--- src/rtl/spi_pkg.sv ---
// Shared constants and FSM state encoding for the SPI responder.
package spi_pkg;
  localparam int SPI_FRAME_BITS = 40;

  typedef enum logic [1:0] {
    WAIT_IDLE = 2'd0,
    IDLE      = 2'd1,
    ACTIVE    = 2'd2
  } spi_state_t;
endpackage

--- src/rtl/spi_pin_sync.sv ---
// SYNC_STAGES-flop pin synchronizer with registered rise/fall detect; level after SYNC_STAGES, edges after SYNC_STAGES+1 cycles.
// No backpressure: free-running, one sample per clk50M cycle.
module spi_pin_sync #(
  parameter int SYNC_STAGES = 2
) (
  input  logic clk50M,
  input  logic rst_n,
  input  logic i_pin,
  output logic o_level,
  output logic o_rise,
  output logic o_fall
);
  logic [SYNC_STAGES-1:0] r_sync;
  logic                   r_prev;
  logic                   r_rise;
  logic                   r_fall;

  always_ff @(posedge clk50M or negedge rst_n) begin
    if (!rst_n) begin
      r_sync <= '0;
      r_prev <= 1'b0;
      r_rise <= 1'b0;
      r_fall <= 1'b0;
    end else begin
      r_sync <= {r_sync[SYNC_STAGES-2:0], i_pin};
      r_prev <= r_sync[SYNC_STAGES-1];
      r_rise <= r_sync[SYNC_STAGES-1] & ~r_prev;
      r_fall <= ~r_sync[SYNC_STAGES-1] & r_prev;
    end
  end

  assign o_level = r_sync[SYNC_STAGES-1];
  assign o_rise  = r_rise;
  assign o_fall  = r_fall;
endmodule

--- src/rtl/spi_slave_rx.sv ---
// SPI mode-0 responder, 40-bit frames; rx_valid SYNC_STAGES+2 cycles after cs rises. SPI_SLAVE_LEN_CHECK_EN enables frame_err.
// No backpressure: rx_valid is a one-cycle strobe, the consumer must take rx_bytes when it fires.
module spi_slave_rx
  import spi_pkg::*;
#(
  parameter int FRAME_BITS  = SPI_FRAME_BITS,
  parameter int SYNC_STAGES = 2
) (
  input  logic                  clk50M,
  input  logic                  rst_n,
  input  logic                  sck,
  input  logic                  cs,
  input  logic                  mosi,
  output logic                  miso,
  input  logic [FRAME_BITS-1:0] tx_bytes,
  output logic [FRAME_BITS-1:0] rx_bytes,
  output logic                  rx_valid,
  output logic                  busy,
  output logic                  frame_err
);
  localparam int CW = $clog2(FRAME_BITS + 2);
  localparam logic [CW-1:0] CNT_FULL = CW'(FRAME_BITS);
  localparam logic [CW-1:0] CNT_SAT  = CW'(FRAME_BITS + 1);

  logic w_sck_level_unused, w_sck_rise, w_sck_fall;
  logic w_cs_level, w_cs_rise, w_cs_fall;
  logic w_mosi, w_mosi_rise_unused, w_mosi_fall_unused;

  spi_pin_sync #(.SYNC_STAGES(SYNC_STAGES)) u_sync_sck (
    .clk50M(clk50M), .rst_n(rst_n), .i_pin(sck),
    .o_level(w_sck_level_unused), .o_rise(w_sck_rise), .o_fall(w_sck_fall)
  );
  spi_pin_sync #(.SYNC_STAGES(SYNC_STAGES)) u_sync_cs (
    .clk50M(clk50M), .rst_n(rst_n), .i_pin(cs),
    .o_level(w_cs_level), .o_rise(w_cs_rise), .o_fall(w_cs_fall)
  );
  spi_pin_sync #(.SYNC_STAGES(SYNC_STAGES)) u_sync_mosi (
    .clk50M(clk50M), .rst_n(rst_n), .i_pin(mosi),
    .o_level(w_mosi), .o_rise(w_mosi_rise_unused), .o_fall(w_mosi_fall_unused)
  );

  spi_state_t r_state, w_state_nxt;
  logic w_start, w_stop, w_shift_in, w_shift_out;

  logic [FRAME_BITS-1:0] r_tx;
  logic [FRAME_BITS-1:0] r_rx;
  logic [FRAME_BITS-1:0] r_rx_bytes;
  logic [CW-1:0]         r_bit_cnt;
  logic                  r_miso;
  logic                  r_rx_valid;
  logic                  r_busy;

  always_ff @(posedge clk50M or negedge rst_n) begin
    if (!rst_n) r_state <= WAIT_IDLE;
    else        r_state <= w_state_nxt;
  end

  // Leaving reset with cs already low must not join that frame, so wait for cs high first.
  always_comb begin
    w_state_nxt = r_state;
    case (r_state)
      WAIT_IDLE: if (w_cs_level) w_state_nxt = IDLE;
      IDLE:      if (w_cs_fall)  w_state_nxt = ACTIVE;
      ACTIVE:    if (w_cs_rise)  w_state_nxt = IDLE;
      default:   w_state_nxt = WAIT_IDLE;
    endcase
  end

  always_comb begin
    w_start     = 1'b0;
    w_stop      = 1'b0;
    w_shift_in  = 1'b0;
    w_shift_out = 1'b0;
    case (r_state)
      IDLE:   w_start = w_cs_fall;
      ACTIVE: begin
        w_stop      = w_cs_rise;
        w_shift_in  = w_sck_rise & ~w_cs_rise;
        w_shift_out = w_sck_fall & ~w_cs_rise;
      end
      default: ;
    endcase
  end

`ifdef SPI_SLAVE_LEN_CHECK_EN
  logic r_frame_err;
`endif

  always_ff @(posedge clk50M or negedge rst_n) begin
    if (!rst_n) begin
      r_tx       <= '0;
      r_rx       <= '0;
      r_rx_bytes <= '0;
      r_bit_cnt  <= '0;
      r_miso     <= 1'b0;
      r_rx_valid <= 1'b0;
      r_busy     <= 1'b0;
`ifdef SPI_SLAVE_LEN_CHECK_EN
      r_frame_err <= 1'b0;
`endif
    end else begin
      r_rx_valid <= 1'b0;
`ifdef SPI_SLAVE_LEN_CHECK_EN
      r_frame_err <= 1'b0;
`endif
      if (w_start) begin
        r_tx      <= tx_bytes;
        r_miso    <= tx_bytes[FRAME_BITS-1];
        r_bit_cnt <= '0;
        r_busy    <= 1'b1;
      end
      if (w_shift_in) begin
        r_rx <= {r_rx[FRAME_BITS-2:0], w_mosi};
        if (r_bit_cnt != CNT_SAT) r_bit_cnt <= r_bit_cnt + CW'(1);
      end
      // Zero fill means miso drops to 0 once the last response bit is shifted out.
      if (w_shift_out) begin
        r_tx   <= {r_tx[FRAME_BITS-2:0], 1'b0};
        r_miso <= r_tx[FRAME_BITS-2];
      end
      if (w_stop) begin
        r_busy <= 1'b0;
        r_miso <= 1'b0;
        if (r_bit_cnt == CNT_FULL) begin
          r_rx_bytes <= r_rx;
          r_rx_valid <= 1'b1;
        end
`ifdef SPI_SLAVE_LEN_CHECK_EN
        else begin
          r_frame_err <= 1'b1;
        end
`endif
      end
    end
  end

  assign miso     = r_miso;
  assign rx_bytes = r_rx_bytes;
  assign rx_valid = r_rx_valid;
  assign busy     = r_busy;
`ifdef SPI_SLAVE_LEN_CHECK_EN
  assign frame_err = r_frame_err;
`else
  assign frame_err = 1'b0;
`endif
endmodule

--- config.mk ---
export PLATFORM = asap7
export DESIGN_NAME = spi_slave_rx
export DESIGN_NICKNAME = d
export VERILOG_FILES = /design/src/rtl/spi_pkg.sv /design/src/rtl/spi_pin_sync.sv /design/src/rtl/spi_slave_rx.sv
export SDC_FILE = /design/constraint.sdc
export NUM_CORES = 1
export LEC_CHECK = 0
export BUFFER_PORTS_ARGS = -buffer_cell BUFx2_ASAP7_75t_R
export CORE_ASPECT_RATIO = 1.1
export CORE_MARGIN = 3
export CORE_UTILIZATION = 47
export CORNER = TC
export CTS_BUF_LIST = BUFx2_ASAP7_75t_R BUFx4_ASAP7_75t_R BUFx8_ASAP7_75t_R
export DETAILED_ROUTE_END_ITERATION = 8
export GPL_ROUTABILITY_DRIVEN = 0
export PLACE_DENSITY = 0.68
export SYNTH_ARGS = -nofsm -noshare
export SYNTH_HDL_FRONTEND = slang
export SYNTH_HIERARCHICAL = 1
export SYNTH_MINIMUM_KEEP_SIZE = 0
export SYNTH_SLANG_ARGS = --single-unit
--- constraint.sdc ---
# times in ps, capacitances in fF
create_clock -name clk50M -period 580 [get_ports clk50M]
set_input_delay 116 -clock clk50M [delete_from_list [all_inputs] [get_ports clk50M]]
set_output_delay 116 -clock clk50M [all_outputs]
set_load 10 [all_outputs]
==> results_dict.tcl <==
set metrics [dict create \
    cts-resized-gates 0 \
    arrival_ps 467 \
    outcome "completed" \
    post-route-period-util 0.7102 \
    crit_path_cell_trace "INVx1, AND4x1, BUFx3, NAND2x1, BUFx3, AOI21x1" \
    cts_buffers 17 \
    nets 828 \
    min_period_ps 411.9 \
    initial_core_util 0.4835 \
    finalSetupTns_ps 0 \
    grt_use_total 0.05312 \
    dp_slack_ps 191.6 \
    clk_latency_ps 79 \
    max_freq_mhz 2428 \
    slew_headroom 0.2895 \
    routedWlPerCell_um 1.894 \
    wl_m4_um 258 \
    ir_drop_mv 2.633 \
    crit_buf_inv 3 \
    netlist_area_um2 91.53 \
    placeableCoreArea_um2 189.3 \
    grt_overflow_total 0 \
    layout_common_cells "DFFASRHQNx1, TIEHIx1, INVx1" \
    final_area_um2 109.1 \
    dp_hpwl_um 1205 \
    final_cells 902 \
    path_class "flop to flop" \
    cts-root-buf "BUFx4" \
    diodes 0 \
    placed_cell_area_um2 104.8 \
    slowest_stage "DFFASRHQNx1" \
    grt_pass1_vias 5444 \
    postLayoutCoreUtil 0.5764 \
    finalHoldViolCount 0 \
    fin_hold_ws_ps 37.10 \
    m3_length_um 806 \
    syn_area_per_cell_um2 0.1609 \
    fin_worst_skew_ps 4.947 \
    wirelength_m2_um 576 \
    max_stage_delay_ps 77 \
    crit_path_max_fanout 41 \
    synth_warnings 35 \
    dr.pass1.iters 4 \
    syn2layout_area_growth_pct 19.23 \
    power.leakage_nw 72.44 \
    antenna_left 0 \
    p_total_mw 0.8147 \
    routed_wl_um 1708 \
    clk_pin_slew_ps 18 \
    rsz0062_at_grt "false" \
    cts_max_level 4 \
    drv_slew 0 \
    cts_hold_buf 0 \
    required_ps 635 \
    critPathLaunchType "flop" \
    crit_family "buffers and inverters" \
    max-cap-violations 0 \
    hp-class "input pin to flop" \
    setup_viol 0 \
    dieArea_um2 398.4 \
    critPathMostFrequentCell "BUFx3" \
    placementRows 53 \
    ios 89 \
    tritoncts "done" \
    die_h_um 20.64 \
    fin_ws_ps 168.1 \
    drc 0 \
    dp.cells 870 \
    clk_path_buf_depth 2 \
    grt_pass1_wl_um 2758 \
    dieWidth_um 19.31 \
    synthCells 569 \
    postCtsSetupRepairBufs 0 \
    cellPowerDensity_nw_per_um2 7466 \
    endpoint_kind "flop" \
    vias_per_cell 6.389 \
    drive_above_1_share 0.2249 \
    worst_pin_slew_ps 227.4 \
    fillers 1008 \
    vias 5763 \
    io_buffers 87 \
    drt_iter0_markers 194 \
    grt_max_degree 80 \
    clock-sinks 142 \
]
[power breakdown]
part           internal (mW)  switching [mW]  total, mW  leakage (nW)
registers              0.355          0.0751      0.430          22.8
clock network          0.117           0.114      0.232          5.67
logic                 0.0710          0.0821      0.153          44.0
total                  0.543           0.272      0.815          72.4
[state kept, by name, summed over array words and instances (netlist names)]
signal	count
u_sync_mosi/r_sync	2
rx_valid	1
miso	1
u_sync_sck/o_fall	1
u_sync_sck/o_rise	1
u_sync_cs/o_fall	1
r_tx	39
r_rx	40
u_sync_cs/o_rise	1
u_sync_sck/r_sync	2
u_sync_sck/r_prev	1
u_sync_cs/r_prev	1
r_bit_cnt	6
busy	1
u_sync_cs/r_sync	2
r_state	2
rx_bytes	40
[final timing paths]
path                                             from                     to  slack [ps]  cells past startpoint
min in group asynchronous                       rst_n           rx_bytes[12]          66                      1
worst max register to register             r_state[1]            rx_bytes[3]         168                      6
worst max-delay path                       r_state[1]            rx_bytes[3]         168                      6
worst min-delay path                              sck   u_sync_sck/r_sync[0]          37                      1
worst min register to register  u_sync_mosi/r_sync[0]  u_sync_mosi/r_sync[1]          45                      1
max in group asynchronous                       rst_n               r_tx[29]         378                      2
[metal layers]
layer | global-route usage | part of all wire
M5 | 0.02036 | 0.039
M2 | 0.1085 | 0.34
M6 | 0 | 0
M4 | 0.03699 | 0.15
M7 | 0 | 0
M3 | 0.09734 | 0.47
[layout make-up]
type | count | area [um2] | area share
well taps | 106 | 3.091 | 0.02832
multi-input cells | 281 | 29.82 | 0.2732
tie cells | 143 | 6.255 | 0.05731
flip-flops and latches | 142 | 53.83 | 0.4933
clock buffers | 19 | 3.251 | 0.02979
clock inverters | 13 | 1.094 | 0.01002
inverters | 104 | 4.695 | 0.04302
repair buffers | 94 | 7.100 | 0.06506
Note: power is estimated with default switching activity, not from simulation.
